## src/rtl/sisc_pkg.sv

```systemverilog
// Shared definitions for the SISC execution controller: opcodes, ALU ops, FSM states, flag bit positions.
package sisc_pkg;

  localparam logic [3:0] OP_NOP   = 4'b0000;
  localparam logic [3:0] OP_RTYPE = 4'b0001;
  localparam logic [3:0] OP_ADDI  = 4'b0010;
  localparam logic [3:0] OP_BRA   = 4'b0100;
  localparam logic [3:0] OP_BRR   = 4'b1000;
  localparam logic [3:0] OP_HLT   = 4'b1111;

  localparam logic [3:0] MM_ADD = 4'b0000;
  localparam logic [3:0] MM_SUB = 4'b0001;
  localparam logic [3:0] MM_AND = 4'b0010;

  localparam int CC_C = 3;
  localparam int CC_N = 2;
  localparam int CC_V = 1;
  localparam int CC_Z = 0;

  typedef enum logic [1:0] {
    ALU_ADD  = 2'b00,
    ALU_ADDI = 2'b01,
    ALU_SUB  = 2'b10,
    ALU_AND  = 2'b11
  } alu_op_t;

  typedef enum logic [2:0] {
    S_START0    = 3'd0,
    S_START1    = 3'd1,
    S_FETCH     = 3'd2,
    S_DECODE    = 3'd3,
    S_EXECUTE   = 3'd4,
    S_MEM       = 3'd5,
    S_WRITEBACK = 3'd6,
    S_HALT      = 3'd7
  } state_t;

  function automatic logic is_alu_instr(input logic [3:0] opcode, input logic [3:0] mm);
    return (opcode == OP_ADDI) ||
           ((opcode == OP_RTYPE) && (mm == MM_ADD || mm == MM_SUB || mm == MM_AND));
  endfunction

  function automatic logic [1:0] alu_op_of(input logic [3:0] opcode, input logic [3:0] mm);
    logic [1:0] op;
    op = ALU_ADD;
    if (opcode == OP_ADDI) op = ALU_ADDI;
    else if (mm == MM_SUB) op = ALU_SUB;
    else if (mm == MM_AND) op = ALU_AND;
    return op;
  endfunction

endpackage

```

## src/rtl/sisc_alu.sv

```systemverilog
// Combinational 32-bit ALU with {C,N,V,Z} flags. Subtract runs through the adder as a + ~b + 1,
// so C reads as "no borrow".
module sisc_alu
  import sisc_pkg::*;
(
  input  logic [1:0]  alu_op,
  input  logic [31:0] rsa,
  input  logic [31:0] rsb,
  input  logic [15:0] imm,
  output logic [31:0] result,
  output logic [3:0]  cc
);

  logic [31:0] opb;
  logic        cin;
  logic [32:0] sum;

  always_comb begin
    opb = rsb;
    cin = 1'b0;
    case (alu_op)
      ALU_ADDI: opb = {{16{imm[15]}}, imm};
      ALU_SUB: begin
        opb = ~rsb;
        cin = 1'b1;
      end
      default: opb = rsb;
    endcase
    sum = {1'b0, rsa} + {1'b0, opb} + {32'd0, cin};
  end

  always_comb begin
    cc = 4'b0000;
    if (alu_op == ALU_AND) begin
      result   = rsa & rsb;
    end else begin
      result   = sum[31:0];
      cc[CC_C] = sum[32];
      // overflow: both addends share a sign that the result does not
      cc[CC_V] = (rsa[31] == opb[31]) && (result[31] != rsa[31]);
    end
    cc[CC_N] = result[31];
    cc[CC_Z] = (result == 32'd0);
  end

endmodule

```

## src/rtl/sisc_exec_ctrl.sv

```systemverilog
// Multi-cycle execution controller for the SISC core: sequencing FSM, branch target adder, ALU.
// Only the FSM state is registered; all control outputs decode from state, instr and stat.
//
//   state     | meaning
//   START0    | PC held in reset
//   START1    | settle, all outputs idle
//   FETCH     | PC advances to pc_inc
//   DECODE    | branch resolution, PC loads br_addr when taken
//   EXECUTE   | ALU operation, flag register write
//   MEM       | idle slot
//   WRITEBACK | ALU result written to rd (R-type) or rt (ADDI)
//   HALT      | stopped until reset
module sisc_exec_ctrl
  import sisc_pkg::*;
(
  input  logic        CLK,
  input  logic        RST_F,
  input  logic [31:0] instr,
  input  logic [3:0]  stat,
  input  logic [31:0] rsa,
  input  logic [31:0] rsb,
  input  logic [15:0] pc_inc,
  output logic [31:0] alu_result,
  output logic [3:0]  cc,
  output logic        stat_en,
  output logic [1:0]  alu_op,
  output logic        rf_we,
  output logic        wb_sel,
  output logic        rd_sel,
  output logic        pc_write,
  output logic        pc_sel,
  output logic        pc_rst,
  output logic        br_sel,
  output logic [15:0] br_addr
);

  state_t      state;
  logic [3:0]  opcode;
  logic [3:0]  mm;
  logic [15:0] imm;
  logic        alu_valid;
  logic        is_branch;
  logic        br_taken;
  logic        unused_fields;

  assign opcode        = instr[31:28];
  assign mm            = instr[27:24];
  assign imm           = instr[15:0];
  assign unused_fields = ^instr[23:16];

  assign alu_valid = is_alu_instr(opcode, mm);
  assign is_branch = (opcode == OP_BRA) || (opcode == OP_BRR);
  assign br_taken  = (mm == 4'b0000) || ((mm & stat) != 4'b0000);

  assign br_sel  = (opcode == OP_BRA);
  assign br_addr = br_sel ? imm : (pc_inc + imm);

  always_ff @(posedge CLK) begin
    if (RST_F) begin
      state <= S_START0;
    end else begin
      case (state)
        S_START0:    state <= S_START1;
        S_START1:    state <= S_FETCH;
        S_FETCH:     state <= S_DECODE;
        S_DECODE:    state <= (opcode == OP_HLT) ? S_HALT : S_EXECUTE;
        S_EXECUTE:   state <= S_MEM;
        S_MEM:       state <= S_WRITEBACK;
        S_WRITEBACK: state <= S_FETCH;
        S_HALT:      state <= S_HALT;
        default:     state <= S_START0;
      endcase
    end
  end

  // Reset is also applied combinationally so outputs are safe before the first edge.
  always_comb begin
    pc_rst   = 1'b0;
    pc_write = 1'b0;
    pc_sel   = 1'b0;
    rf_we    = 1'b0;
    wb_sel   = 1'b0;
    rd_sel   = 1'b0;
    stat_en  = 1'b0;
    alu_op   = ALU_ADD;
    if (RST_F) begin
      pc_rst = 1'b1;
    end else begin
      case (state)
        S_START0: pc_rst   = 1'b1;
        S_FETCH:  pc_write = 1'b1;
        S_DECODE: begin
          if (is_branch && br_taken) begin
            pc_write = 1'b1;
            pc_sel   = 1'b1;
          end
        end
        S_EXECUTE: begin
          if (alu_valid) begin
            stat_en = 1'b1;
            alu_op  = alu_op_of(opcode, mm);
          end
        end
        S_WRITEBACK: begin
          if (alu_valid) begin
            rf_we  = 1'b1;
            wb_sel = 1'b1;
            rd_sel = (opcode == OP_RTYPE);
            alu_op = alu_op_of(opcode, mm);
          end
        end
        default: ;
      endcase
    end
  end

  sisc_alu u_alu (
    .alu_op (alu_op),
    .rsa    (rsa),
    .rsb    (rsb),
    .imm    (imm),
    .result (alu_result),
    .cc     (cc)
  );

endmodule

```

## config.mk

```make
export PLATFORM = asap7
export DESIGN_NAME = sisc_exec_ctrl
export DESIGN_NICKNAME = d
export VERILOG_FILES = /design/src/rtl/sisc_pkg.sv /design/src/rtl/sisc_alu.sv /design/src/rtl/sisc_exec_ctrl.sv
export SDC_FILE = /design/constraint.sdc
export NUM_CORES = 1
export LEC_CHECK = 0
export BUFFER_PORTS_ARGS = -buffer_cell BUFx3_ASAP7_75t_R
export CORE_UTILIZATION = 25
export CORNER = BC
export CTS_BUF_LIST = BUFx8_ASAP7_75t_R
export DETAILED_ROUTE_END_ITERATION = 6
export PLACE_DENSITY = 0.55
export SLEW_MARGIN = 10
export SYNTH_ARGS = -nofsm -noshare
export SYNTH_HDL_FRONTEND = slang
export SYNTH_HIERARCHICAL = 1
export SYNTH_MINIMUM_KEEP_SIZE = 0
export SYNTH_SLANG_ARGS = --single-unit
```

## constraint.sdc

```tcl
# times in ps, capacitances in fF
create_clock -name CLK -period 930 [get_ports CLK]
set_input_delay 139.5 -clock CLK [delete_from_list [all_inputs] [get_ports CLK]]
set_output_delay 139.5 -clock CLK [all_outputs]
set_load 3 [all_outputs]
```

## asap7_excerpts/config.mk

```make
# Some lines of asap7/config.mk
# The design's config.mk overrides what is set with ?=.
export DONT_USE_CELLS          = *x1p*_ASAP7* *xp*_ASAP7*
export DONT_USE_CELLS          += SDF* ICG*
export IO_PLACER_H             ?= M4
export IO_PLACER_V             ?= M5
export PLACE_DENSITY ?= 0.60
export MIN_ROUTING_LAYER       ?= M2
export MIN_CLK_ROUTING_LAYER   ?= M4
export MAX_ROUTING_LAYER       ?= M7
```

## asap7_excerpts/tech.lef

```lef
# Some lines of asap7/lef/asap7_tech_1x_201209.lef
LAYER M1
  TYPE ROUTING ;
  DIRECTION VERTICAL ;
  PITCH 0.036 ;
  WIDTH 0.018 ;
END M1
LAYER M2
  TYPE ROUTING ;
  DIRECTION HORIZONTAL ;
  WIDTH 0.018 ;
  PITCH 0.045 0.036 ;
END M2
LAYER M3
  TYPE ROUTING ;
  DIRECTION VERTICAL ;
  PITCH 0.036 ;
  WIDTH 0.018 ;
END M3
LAYER M4
  TYPE ROUTING ;
  DIRECTION HORIZONTAL ;
  PITCH 0.048 ;
  WIDTH 0.024 ;
END M4
LAYER M5
  TYPE ROUTING ;
  DIRECTION VERTICAL ;
  PITCH 0.048 ;
  WIDTH 0.024 ;
END M5
LAYER M6
  TYPE ROUTING ;
  DIRECTION HORIZONTAL ;
  PITCH 0.064 ;
  WIDTH 0.032 ;
END M6
LAYER M7
  TYPE ROUTING ;
  DIRECTION VERTICAL ;
  PITCH 0.064 ;
  WIDTH 0.032 ;
  TYPE ROUTING ;
  DIRECTION VERTICAL ;
END M7
# Some lines of asap7/lef/asap7sc7p5t_28_R_1x_220121a.lef
SITE asap7sc7p5t
  CLASS CORE ;
  SIZE 0.054 BY 0.270 ;
END asap7sc7p5t
```

## asap7_excerpts/setRC.tcl

```tcl
# Some lines of asap7/setRC.tcl
# kohm/um and fF/um, for estimates until the routed wires are extracted.
set_layer_rc -layer M2 -resistance 4.62311E-02 -capacitance 1.84542E-01
set_layer_rc -layer M3 -resistance 3.63251E-02 -capacitance 1.53955E-01
set_layer_rc -layer M4 -resistance 2.03083E-02 -capacitance 1.89434E-01
set_layer_rc -layer M5 -resistance 1.93005E-02 -capacitance 1.71593E-01
set_layer_rc -layer M6 -resistance 1.18619E-02 -capacitance 1.76146E-01
set_layer_rc -layer M7 -resistance 1.25311E-02 -capacitance 1.47030E-01
set_wire_rc -signal -resistance 3.23151E-02 -capacitance 1.73323E-01
set_wire_rc -clock -resistance 5.13971E-02 -capacitance 1.44549E-01
```

## asap7_excerpts/cells.lib

```liberty
/* An excerpt, not the whole library; the values are those that the flow read. Cells: for some kinds
   of gate, the type with the most instances after synthesis. Some cells of the worst setup path
   after synthesis are included. Delay tables are given for some arcs of that path, cut to the rows
   and columns near its slews and loads. Further tables are examples, with their first few index
   points only. Units and nominal conditions, the same in each file, are given once. Everything else
   is left out. */
/* asap7/lib/NLDM/asap7sc7p5t_AO_RVT_FF_nldm_211120.lib.gz */
library (asap7sc7p5t_AO_RVT_FF_nldm_211120) {
  delay_model : table_lookup;
  capacitive_load_unit (1,ff);
  leakage_power_unit : "1pW";
  time_unit : "1ps";
  voltage_unit : "1V";
  input_threshold_pct_fall : 50;
  input_threshold_pct_rise : 50;
  nom_temperature : 0;
  nom_voltage : 0.77;
  output_threshold_pct_fall : 50;
  output_threshold_pct_rise : 50;
  slew_lower_threshold_pct_fall : 10;
  slew_lower_threshold_pct_rise : 10;
  slew_upper_threshold_pct_fall : 90;
  slew_upper_threshold_pct_rise : 90;
  operating_conditions (PVT_0P77V_0C) {
    process : 1;
    temperature : 0;
    voltage : 0.77;
  }
  lu_table_template (delay_template_7x7_x1) {
    variable_1 : input_net_transition;
    variable_2 : total_output_net_capacitance;
  }
  cell (AO21x1_ASAP7_75t_R) {
    area : 0.08748;
    leakage_power () {
      value : 82.0151;
    }
    pin (Y) {
      direction : output;
      function : "(A1 * A2) + (B)";
      max_capacitance : 46.08;
    }
    pin (A1) {
      direction : input;
      capacitance : 0.620008;
    }
    pin (A2) {
      direction : input;
      capacitance : 0.634173;
    }
    pin (B) {
      direction : input;
      capacitance : 0.634463;
    }
  }
  cell (AO31x2_ASAP7_75t_R) {
    area : 0.23328;
    pin (Y) {
      direction : output;
      function : "(A1 * A2 * A3) + (B)";
      max_capacitance : 92.16;
      timing () {
        related_pin : "A3";
        timing_sense : positive_unate;
        timing_type : combinational;
        cell_rise (delay_template_7x7_x1) {
          index_1 ("10, 20, 40");
          index_2 ("2.88, 5.76, 11.52, 23.04");
          values ( \
            "19.1624, 23.5453, 31.5063, 46.8694", \
            "20.3745, 24.7741, 32.7472, 48.108", \
            "22.2168, 26.6674, 34.6951, 50.1074" \
          );
        }
      }
    }
    pin (A1) {
      direction : input;
      capacitance : 1.23661;
    }
    pin (A2) {
      direction : input;
      capacitance : 1.15767;
    }
    pin (A3) {
      direction : input;
      capacitance : 1.1476;
    }
    pin (B) {
      direction : input;
      capacitance : 0.995971;
    }
  }
}
/* asap7/lib/NLDM/asap7sc7p5t_INVBUF_RVT_FF_nldm_220122.lib.gz */
library (asap7sc7p5t_INVBUF_RVT_FF_nldm_211120) {
  lu_table_template (delay_template_7x7_x1) {
    variable_1 : input_net_transition;
    variable_2 : total_output_net_capacitance;
  }
  cell (BUFx2_ASAP7_75t_R) {
    area : 0.0729;
    pin (Y) {
      direction : output;
      function : "A";
      max_capacitance : 92.16;
      timing () {
        related_pin : "A";
        timing_sense : positive_unate;
        timing_type : combinational;
        cell_rise (delay_template_7x7_x1) {
          index_1 ("10, 20");
          index_2 ("5.76, 11.52, 23.04");
          values ( \
            "20.7855, 28.5441, 43.7948", \
            "23.4934, 31.2509, 46.5124" \
          );
        }
      }
    }
    pin (A) {
      direction : input;
      capacitance : 0.577042;
    }
  }
  cell (INVx1_ASAP7_75t_R) {
    area : 0.04374;
    leakage_power () {
      value : 32.6162;
    }
    pin (Y) {
      direction : output;
      function : "!A";
      max_capacitance : 46.08;
      timing () {
        related_pin : "A";
        timing_sense : negative_unate;
        timing_type : combinational;
        cell_fall (delay_template_7x7_x1) {
          index_1 ("5, 10");
          index_2 ("1.44, 2.88");
          values ( \
            "6.37879, 9.72935", \
            "7.93671, 11.3697" \
          );
        }
      }
    }
    pin (A) {
      direction : input;
      capacitance : 0.683716;
    }
  }
}
/* asap7/lib/NLDM/asap7sc7p5t_OA_RVT_FF_nldm_211120.lib.gz */
library (asap7sc7p5t_OA_RVT_FF_nldm_211120) {
  lu_table_template (delay_template_7x7_x1) {
    variable_1 : input_net_transition;
    variable_2 : total_output_net_capacitance;
  }
  cell (OA211x2_ASAP7_75t_R) {
    area : 0.11664;
    pin (Y) {
      direction : output;
      function : "(A1 * B * C) + (A2 * B * C)";
      max_capacitance : 92.16;
      timing () {
        related_pin : "A1";
        timing_sense : positive_unate;
        timing_type : combinational;
        cell_rise (delay_template_7x7_x1) {
          index_1 ("5, 10, 20, 40");
          index_2 ("1.44, 2.88");
          values ( \
            "19.359, 22.2435", \
            "20.7787, 23.5675", \
            "23.5121, 26.3686", \
            "28.0014, 30.8976" \
          );
        }
      }
    }
    pin (A1) {
      direction : input;
      capacitance : 0.541166;
    }
    pin (A2) {
      direction : input;
      capacitance : 0.570419;
    }
    pin (B) {
      direction : input;
      capacitance : 0.437017;
    }
    pin (C) {
      direction : input;
      capacitance : 0.447261;
    }
  }
}
/* asap7/lib/NLDM/asap7sc7p5t_SIMPLE_RVT_FF_nldm_211120.lib.gz */
library (asap7sc7p5t_SIMPLE_RVT_FF_nldm_250407) {
  lu_table_template (delay_template_7x7) {
    variable_1 : input_net_transition;
    variable_2 : total_output_net_capacitance;
  }
  power_lut_template (power_template_7x7) {
    variable_1 : input_transition_time;
    variable_2 : total_output_net_capacitance;
  }
  cell (AND2x2_ASAP7_75t_R) {
    area : 0.08748;
    cell_leakage_power : 91.3895;
    leakage_power () {
      value : 91.3895;
    }
    pin (Y) {
      direction : output;
      function : "(A * B)";
      max_capacitance : 92.16;
      internal_power () {
        related_pin : "B";
        rise_power (power_template_7x7) {
          index_1 ("5, 10, 20");
          index_2 ("1.44, 2.88, 5.76");
          values ( \
            "0.577474, 0.596758, 0.615319", \
            "0.568742, 0.585598, 0.606037", \
            "0.557753, 0.568179, 0.590072" \
          );
        }
      }
    }
    pin (A) {
      direction : input;
      capacitance : 0.565527;
    }
    pin (B) {
      direction : input;
      capacitance : 0.577011;
    }
  }
  cell (AND4x2_ASAP7_75t_R) {
    area : 0.11664;
    pin (Y) {
      direction : output;
      function : "(A * B * C * D)";
      max_capacitance : 92.16;
      timing () {
        related_pin : "C";
        timing_sense : positive_unate;
        timing_type : combinational;
        cell_rise (delay_template_7x7) {
          index_1 ("10, 20, 40");
          index_2 ("1.44, 2.88, 5.76");
          values ( \
            "26.7633, 30.035, 35.3594", \
            "28.2123, 31.4812, 36.802", \
            "30.7819, 34.1187, 39.4937" \
          );
        }
      }
    }
    pin (A) {
      direction : input;
      capacitance : 0.656848;
    }
    pin (B) {
      direction : input;
      capacitance : 0.613642;
    }
    pin (C) {
      direction : input;
      capacitance : 0.611367;
    }
    pin (D) {
      direction : input;
      capacitance : 0.629098;
    }
  }
  cell (NAND2x1_ASAP7_75t_R) {
    area : 0.08748;
    cell_leakage_power : 73.0228;
    leakage_power () {
      value : 73.0228;
    }
    pin (Y) {
      direction : output;
      function : "(!A) + (!B)";
      max_capacitance : 46.08;
      timing () {
        related_pin : "A";
        timing_sense : negative_unate;
        timing_type : combinational;
        cell_fall (delay_template_7x7) {
          index_1 ("10, 20, 40");
          index_2 ("0.72, 1.44");
          values ( \
            "6.52672, 8.19198", \
            "7.63134, 9.55224", \
            "8.94421, 11.3913" \
          );
        }
      }
    }
    pin (A) {
      direction : input;
      capacitance : 1.07898;
    }
    pin (B) {
      direction : input;
      capacitance : 1.08055;
    }
  }
  cell (OR4x1_ASAP7_75t_R) {
    area : 0.10206;
    pin (Y) {
      direction : output;
      function : "(A) + (B) + (C) + (D)";
      max_capacitance : 46.08;
      timing () {
        related_pin : "A";
        timing_sense : positive_unate;
        timing_type : combinational;
        cell_fall (delay_template_7x7) {
          index_1 ("5, 10");
          index_2 ("0.72, 1.44");
          values ( \
            "21.6998, 24.5747", \
            "22.7491, 25.6279" \
          );
        }
      }
    }
    pin (A) {
      direction : input;
      capacitance : 0.65693;
    }
    pin (B) {
      direction : input;
      capacitance : 0.613645;
    }
    pin (C) {
      direction : input;
      capacitance : 0.612334;
    }
    pin (D) {
      direction : input;
      capacitance : 0.630443;
    }
  }
  cell (XNOR2x2_ASAP7_75t_R) {
    area : 0.16038;
    cell_leakage_power : 154.365;
    leakage_power () {
      value : 154.365;
    }
    pin (Y) {
      direction : output;
      function : "(A * B) + (!A * !B)";
      max_capacitance : 92.16;
      internal_power () {
        related_pin : "B";
        rise_power (power_template_7x7) {
          index_1 ("5, 10, 20");
          index_2 ("1.44, 2.88, 5.76");
          values ( \
            "1.28126, 1.30148, 1.31864", \
            "1.26902, 1.28803, 1.30624", \
            "1.2616, 1.28099, 1.29937" \
          );
        }
      }
    }
    pin (A) {
      direction : input;
      capacitance : 1.08224;
    }
    pin (B) {
      direction : input;
      capacitance : 1.01434;
    }
  }
}
```

### Word level (Yosys, flattened, before mapping)

Cells that the tools add are included.

| operators by class | value |
|---|---|
| equality and inequality tests | 19 |
| $add $sub $neg | 3 |
| reductions and logical operators | 14 |
| bitwise logic cells | 3 |
| muxes and demuxes | 29 |

Operators with widths:

| kind | count |
|---|---|
| 32-bit one-hot mux with 2 select lines | 1 |
| 32-bit by 32-bit adder with 33-bit output | 1 |
| 33-bit by 1-bit adder with 33-bit output | 1 |
| 32-bit bitwise AND | 1 |
| 32-bit zero test | 1 |
| 32-bit two-way mux | 1 |
| 32-bit NOT | 1 |
| 3-bit one-hot mux with 7 select lines | 1 |
| 1-bit two-way mux | 17 |
| 16-bit adder | 1 |
| 16-bit two-way mux | 1 |
| 2-bit two-way mux | 7 |
| 3-bit == test (second input constant) | 4 |
| 4-bit by 1-bit == test with 1-bit output (second input constant) | 2 |
| 4-bit by 2-bit == test with 1-bit output (second input constant) | 2 |
| 4-bit == test (second input constant) | 2 |
| 3-bit by 2-bit == test with 1-bit output (second input constant) | 2 |
| 1-bit logical OR | 5 |
| 4-bit bitwise AND | 1 |
| 2-bit == test (second input constant) | 2 |
| 4-bit by 3-bit == test with 1-bit output (second input constant) | 1 |
| 4-bit zero test | 1 |
| 4-bit nonzero test | 1 |
| 2-bit OR reduction | 2 |
| other kinds (7) | 9 |

| word-level totals | value |
|---|---|
| register bits after elaboration | 3 |
| output and inout bits | 62 |
| word-level logic and storage cells | 69 |
| bits of input ports | 118 |

### Logic depth before layout (Yosys ltp)

| logic depth | value |
|---|---|
| depth in word-level cells | 15 |
| depth in mapped cells | 25 |
| mapped depth without buffers | 21 |

### By module

Netlist, hierarchy kept.

Modules (own cells, without submodules):

| module | area each (um^2) | cells an instance | instances | seq. area each (um^2) |
|---|---|---|---|---|
| sisc_alu | 80.759 | 731 | 1 | 0.000 |
| sisc_exec_ctrl | 23.080 | 207 | 1 | 0.875 |

### Least setup slack after synthesis

Ideal clock, no wire load.

| path | value |
|---|---|
| path type | in2out |
| from | input port instr[28] |
| to | output port cc[0] |
| arrival time | 699.4 ps |
| path buffers | 4 |
| path slack | 91.1 ps |
| cell stages on the path | 25 |
| data required time | 790.5 ps |
| cell sequence | INVx1 > OR4x1 > AO21x1 > AOI21x1 > AND5x1 > BUFx6f > BUFx6f > BUFx4f > BUFx2 > NAND2x1 > OA211x2 > AO21x1 > FAx1 > FAx1 > NAND2x1 > OA31x2 > OA21x2 > AO31x2 > AO21x1 > AND3x1 > OA211x2 > OA31x2 > AND5x1 > AND5x1 > AND4x2 |

| on the way | value |
|---|---|
| longest elaborated chain between the ends | 12 |
| elaborated cells on any way between the ends | 17 |
| those cells by class | add/sub: 2; eq/ne: 5; mux: 7; reduce/logical: 3 |

Ends and longest elaborated chain:

| element | line | source |
|---|---|---|
| start, declared | sisc_exec_ctrl.sv:18 | `input logic [31:0] instr,` |
| 4-bit by 1-bit == test with 1-bit output | sisc_pkg.sv:40 | `((opcode == OP_RTYPE) && (mm == MM_ADD \|\| mm == MM_SUB \|\| mm == MM_AND));` |
| 1-bit logical AND | sisc_pkg.sv:40 |  |
| 1-bit logical OR | sisc_pkg.sv:39 | `return (opcode == OP_ADDI) \|\|` |
| 2-bit two-way mux * | sisc_exec_ctrl.sv:105 | `if (alu_valid) begin` |
| 2-bit two-way mux * | -- |  |
| 2-bit two-way mux * | sisc_exec_ctrl.sv:86 | `if (RST_F) begin` |
| via alu_op[1] | sisc_exec_ctrl.sv:26 | `output logic [1:0] alu_op,` |
| 2-bit == test or 2-bit by 1-bit == test with 1-bit output (tied branches) | sisc_alu.sv:21 | `case (alu_op)` |
| 32-bit one-hot mux with 2 select lines | sisc_alu.sv:21 |  |
| 32-bit by 32-bit adder with 33-bit output | sisc_alu.sv:29 | `sum = {1'b0, rsa} + {1'b0, opb} + {32'd0, cin};` |
| 33-bit by 1-bit adder with 33-bit output | sisc_alu.sv:29 |  |
| 32-bit two-way mux * | sisc_alu.sv:34 | `if (alu_op == ALU_AND) begin` |
| 32-bit zero test * | sisc_alu.sv:43 | `cc[CC_Z] = (result == 32'd0);` |
| end, declared | sisc_exec_ctrl.sv:24 | `output logic [3:0] cc,` |

The timed path passes the listed nets; every way through them passes the cells marked *.

### Final worst setup path

| path | value |
|---|---|
| from | input port instr[28] |
| to | output port cc[0] |

| on the way | value |
|---|---|
| longest elaborated chain between the ends | 12 |
| elaborated cells on any way between the ends | 17 |
| those cells by class | add/sub: 2; eq/ne: 5; mux: 7; reduce/logical: 3 |

Ends and longest elaborated chain:

| element | line |
|---|---|
| 4-bit by 1-bit == test with 1-bit output | sisc_pkg.sv:40 |
| 1-bit logical AND | sisc_pkg.sv:40 |
| 1-bit logical OR | sisc_pkg.sv:39 |
| 2-bit two-way mux * | sisc_exec_ctrl.sv:105 |
| 2-bit two-way mux * | -- |
| 2-bit two-way mux * | sisc_exec_ctrl.sv:86 |
| 2-bit == test or 2-bit by 1-bit == test with 1-bit output (tied branches) | sisc_alu.sv:21 |
| 32-bit one-hot mux with 2 select lines | sisc_alu.sv:21 |
| 32-bit by 32-bit adder with 33-bit output | sisc_alu.sv:29 |
| 33-bit by 1-bit adder with 33-bit output | sisc_alu.sv:29 |
| 32-bit two-way mux * | sisc_alu.sv:34 |
| 32-bit zero test * | sisc_alu.sv:43 |

Mark *: on every way between the ends. The rest lies on a longest branch, timed or not.

### Cells and area after synthesis, for the excerpt's cell types

Cells by type:

| library cell | count | area (um^2) |
|---|---|---|
| INVx1 | 79 | 3.455 |
| AND2x2 | 78 | 6.823 |
| AO21x1 | 74 | 6.474 |
| NAND2x1 | 69 | 6.036 |
| XNOR2x2 | 46 | 7.377 |
| OA211x2 | 39 | 4.549 |
| BUFx2 | 32 | 2.333 |
| AO31x2 | 21 | 4.899 |
| OR4x1 | 15 | 1.531 |
| AND4x2 | 3 | 0.350 |
| other types (36) | 482 | 60.011 |
| all cells | 938 | 103.839 |

### Slew, load and delay along the worst setup path after synthesis

Ideal clock, no wire load.

| start of the path | value |
|---|---|
| path type | in2out |
| input arrival | 139.5 ps |

Arcs:

| library cell | timing arc | edge in and out | input slew (ps) | load capacitance (fF) | arc delay (ps) | output arrival (ps) |
|---|---|---|---|---|---|---|
| INVx1 | A->Y | rise->fall | 0.0 | 1.70 | 5.4 | 144.9 |
| OR4x1 | A->Y | fall->fall | 8.9 | 0.63 | 22.2 | 167.1 |
| AO21x1 | B->Y | fall->fall | 9.5 | 1.85 | 19.3 | 186.3 |
| AOI21x1 | A1->Y | fall->rise | 12.5 | 2.34 | 13.0 | 199.3 |
| AND5x1 | C->Y | rise->rise | 20.6 | 4.33 | 40.6 | 239.9 |
| BUFx6f | A->Y | rise->rise | 32.9 | 6.92 | 19.9 | 259.8 |
| BUFx6f | A->Y | rise->rise | 11.0 | 9.80 | 16.8 | 276.5 |
| BUFx4f | A->Y | rise->rise | 13.2 | 9.15 | 19.4 | 296.0 |
| BUFx2 | A->Y | rise->rise | 16.8 | 8.67 | 26.6 | 322.5 |
| NAND2x1 | A->Y | rise->fall | 28.6 | 0.43 | 7.3 | 329.9 |
| OA211x2 | B->Y | fall->fall | 7.6 | 0.63 | 24.8 | 354.7 |
| AO21x1 | B->Y | fall->fall | 9.2 | 1.65 | 18.7 | 373.3 |
| FAx1 | CI->CON | fall->rise | 11.6 | 3.52 | 30.3 | 403.6 |
| FAx1 | CI->CON | rise->fall | 55.1 | 3.22 | 35.2 | 438.8 |
| NAND2x1 | A->Y | fall->rise | 47.6 | 0.56 | 16.9 | 455.7 |
| OA31x2 | B1->Y | rise->rise | 17.2 | 2.20 | 25.1 | 480.8 |
| OA21x2 | A1->Y | rise->rise | 12.0 | 2.16 | 19.1 | 499.9 |
| AO31x2 | A3->Y | rise->rise | 10.8 | 6.02 | 24.0 | 523.9 |
| AO21x1 | A1->Y | rise->rise | 22.8 | 2.94 | 21.5 | 545.4 |
| AND3x1 | C->Y | rise->rise | 20.6 | 1.76 | 22.7 | 568.0 |
| OA211x2 | A1->Y | rise->rise | 15.7 | 0.56 | 20.6 | 588.6 |
| OA31x2 | B1->Y | rise->rise | 7.6 | 1.20 | 21.2 | 609.9 |
| AND5x1 | D->Y | rise->rise | 9.2 | 0.56 | 29.2 | 639.0 |
| AND5x1 | E->Y | rise->rise | 11.4 | 0.61 | 29.8 | 668.9 |
| AND4x2 | C->Y | rise->rise | 11.7 | 3.00 | 30.5 | 699.4 |

| at the end point | value |
|---|---|
| arrival time | 699.4 ps |
| data required time | 790.5 ps |
| path slack | 91.1 ps |

==> reports/results.ini <==
[status]
status=complete, no violations

[sta]
fmax_mhz=1200
final_hold_viol_count=0
rsz0062_at_grt=no
tightest_slew_ps=170
finClkSkew_ps=0.296
period_minus_slack_ps=836
setup_violations=0
slew-limit-headroom=0.468
finalCritPeriodShare=0.899
drv_slew=0
setup_ws_ps=93.9
hold_ws_ps=56.4
setup_tns_ps=0

[clocking]
postCtsHoldBufs=0
h-tree-depth=1
cts_setup_buffers=0
cts_root_buf=BUFx8
cts_buffers=3
cts_resized=0
cts_tree=built
clk_latency_ps=30
clk_pin_slew_ps=7
cts.sinks=3
clockBufferDepth=2

[die]
coreArea_um2=411
initial_core_util=0.253
die_h_um=22.4
die_area_um2=501
io_pins=180
fp.dieW_um=22.4
placementRows=75

[placement]
dp_cells=1218
place_ws_ps=104
gp_congestion=0.579
portBuffers=171
detailed_place_hpwl_mm=2.59
place_area_um2=120

[job]
maxCapViolCount=0

[logic_synthesis]
async_flop_share=0
synth_nets=1059
syn_avg_cell_area_um2=0.111
synthSimpleGateAreaFrac=0.343
synth_cells=938
synthAdderAreaFrac=0.0501
synth_flop_cell=DFFHQNx1
yosysSeqAreaShare=0.00842
netlist_area_um2=104
ys_warn_count=33
synth_cell_types=46
synth_compound_area_frac=0.385
yosys_register_bits=3
synth_comb_area_leader=compound AO/OA/AOI/OAI gates
synthXorXnorAreaFrac=0.141

[critical_path]
cp_slowest_cell=AND3x1
worstSetupPathType=in -> out
crit_required_ps=791
cpLargestDelayFamily=simple AND/OR/NAND/NOR gates
rrSetupSlack_ps=813
cp_max_fo=38
crit_chain=BUFx3 -> INVx1 -> OR4x1 -> AO21x1 -> AOI21x1 -> AND3x1 -> INVx1 -> BUFx3 -> AND2x2 -> OR3x2 -> AOI22x1 -> AND5x1 -> AO221x1 -> AO221x1 -> AO211x2 -> OA211x2 -> AND5x1 -> AND5x1 -> AND4x2 -> BUFx3
cpPeakStageDelay_ps=49
reg2reg_from=state[1]
r2r_end=state[0]
endpoint_kind=output pin
arrival_ps=697
start_kind=primary input
r2r_cells=3
path_buf_inv=5

[global_routing]
grt_overflow=0
grt_util_all_layers=0.0714
grt_pass1_wl_mm=4.66
grt_pass1_vias=8563
grt_max_degree=61

[routing]
routedWlPerCell_um=2.55
dr.pass1.iters=4
dr.first_iter.drc_count=165
antenna_left=0
viasPerCell=7.72
drc=0
wirelength_mm=3.11
vias=9436

[power]
pwr_density_cell_mw_per_mm2=2030
power.leakage_nw=82.9
power_mw=0.245
vdd_ir_drop_max_mv=0.463

[min_path]
hold_end=state[0]
min_from=state[2]
hp-class=reg -> reg
hold_depth=1

[cells_and_area]
final_common_cell=BUFx3
drive_gt1_frac=0.509
num_antenna_cells=0
nets=1194
largest_reg_flops=3
final_core_util=0.293
regMostFlops=state
areaGrowthSynthToFinish_pct=16.0
stdcell_area_um2=121
final_cell_mix=175 x BUFx3, 80 x INVx1, 78 x AND2x2
fin_cells=1222
top_regs=state (3)

-- area by class of cell --
class                   count  area (um^2)
repair buffers            176         15.5
inverters                  80         3.51
fillers                  1969          291
well taps                 150         4.37
multi-input cells         809         95.7
flip-flops and latches      3        0.875
clock buffers               3        0.525
clock inverters             1       0.0437
-- synth_stat cells (15+ instances only) --
cell	n	area, um^2
XNOR2x2	46	7.38
AO31x2	21	4.90
BUFx2	32	2.33
XOR2x2	40	6.42
OA211x2	39	4.55
OR4x1	15	1.53
NOR2x1	31	2.71
AOI21x1	27	3.15
AND3x1	52	4.55
OAI21x1	26	3.03
AO221x1	15	2.19
INVx1	79	3.46
AO21x1	74	6.47
AND4x1	17	1.74
NOR3x1	15	2.41
OR2x2	37	3.24
OA21x2	35	3.57
NAND2x1	69	6.04
AOI211x1	24	4.20
OR3x1	32	2.80
MAJx2	35	4.59
AND2x2	78	6.82
-- worst max path at each step --
stage / end / slack [ps] / cells past startpoint / startpoint
3_3_place_gp: cc[0] / 106 / 22 / instr[28]
6_report: cc[0] / 94 / 20 / instr[28]
3_5_place_dp: cc[0] / 104 / 22 / instr[28]
4_1_cts: cc[0] / 103 / 22 / instr[28]
2_1_floorplan: cc[0] / 91 / 25 / instr[28]
5_1_grt: cc[0] / 81 / 20 / instr[28]
-- metal layers --
metal	track usage	wire, um
M4	0.0291	345
M2	0.163	1220
M6	0	0
M3	0.141	1450
M7	0	0
M5	0.0138	94
-- logic make-up after synthesis --
family	after synthesis
flops	3
compound gates	304
buf+inv	126
simple gates	376
fa+ha+maj	38
xor+xnor	91
-- report_power, final --
part | total (mW) | internal, mW | switching, mW
Sequential | 0.00667 | 0.00560 | 0.00107
Combinational | 0.220 | 0.112 | 0.108
Clock | 0.0178 | 0.0147 | 0.00310
(Power assumes the default switching activity.)
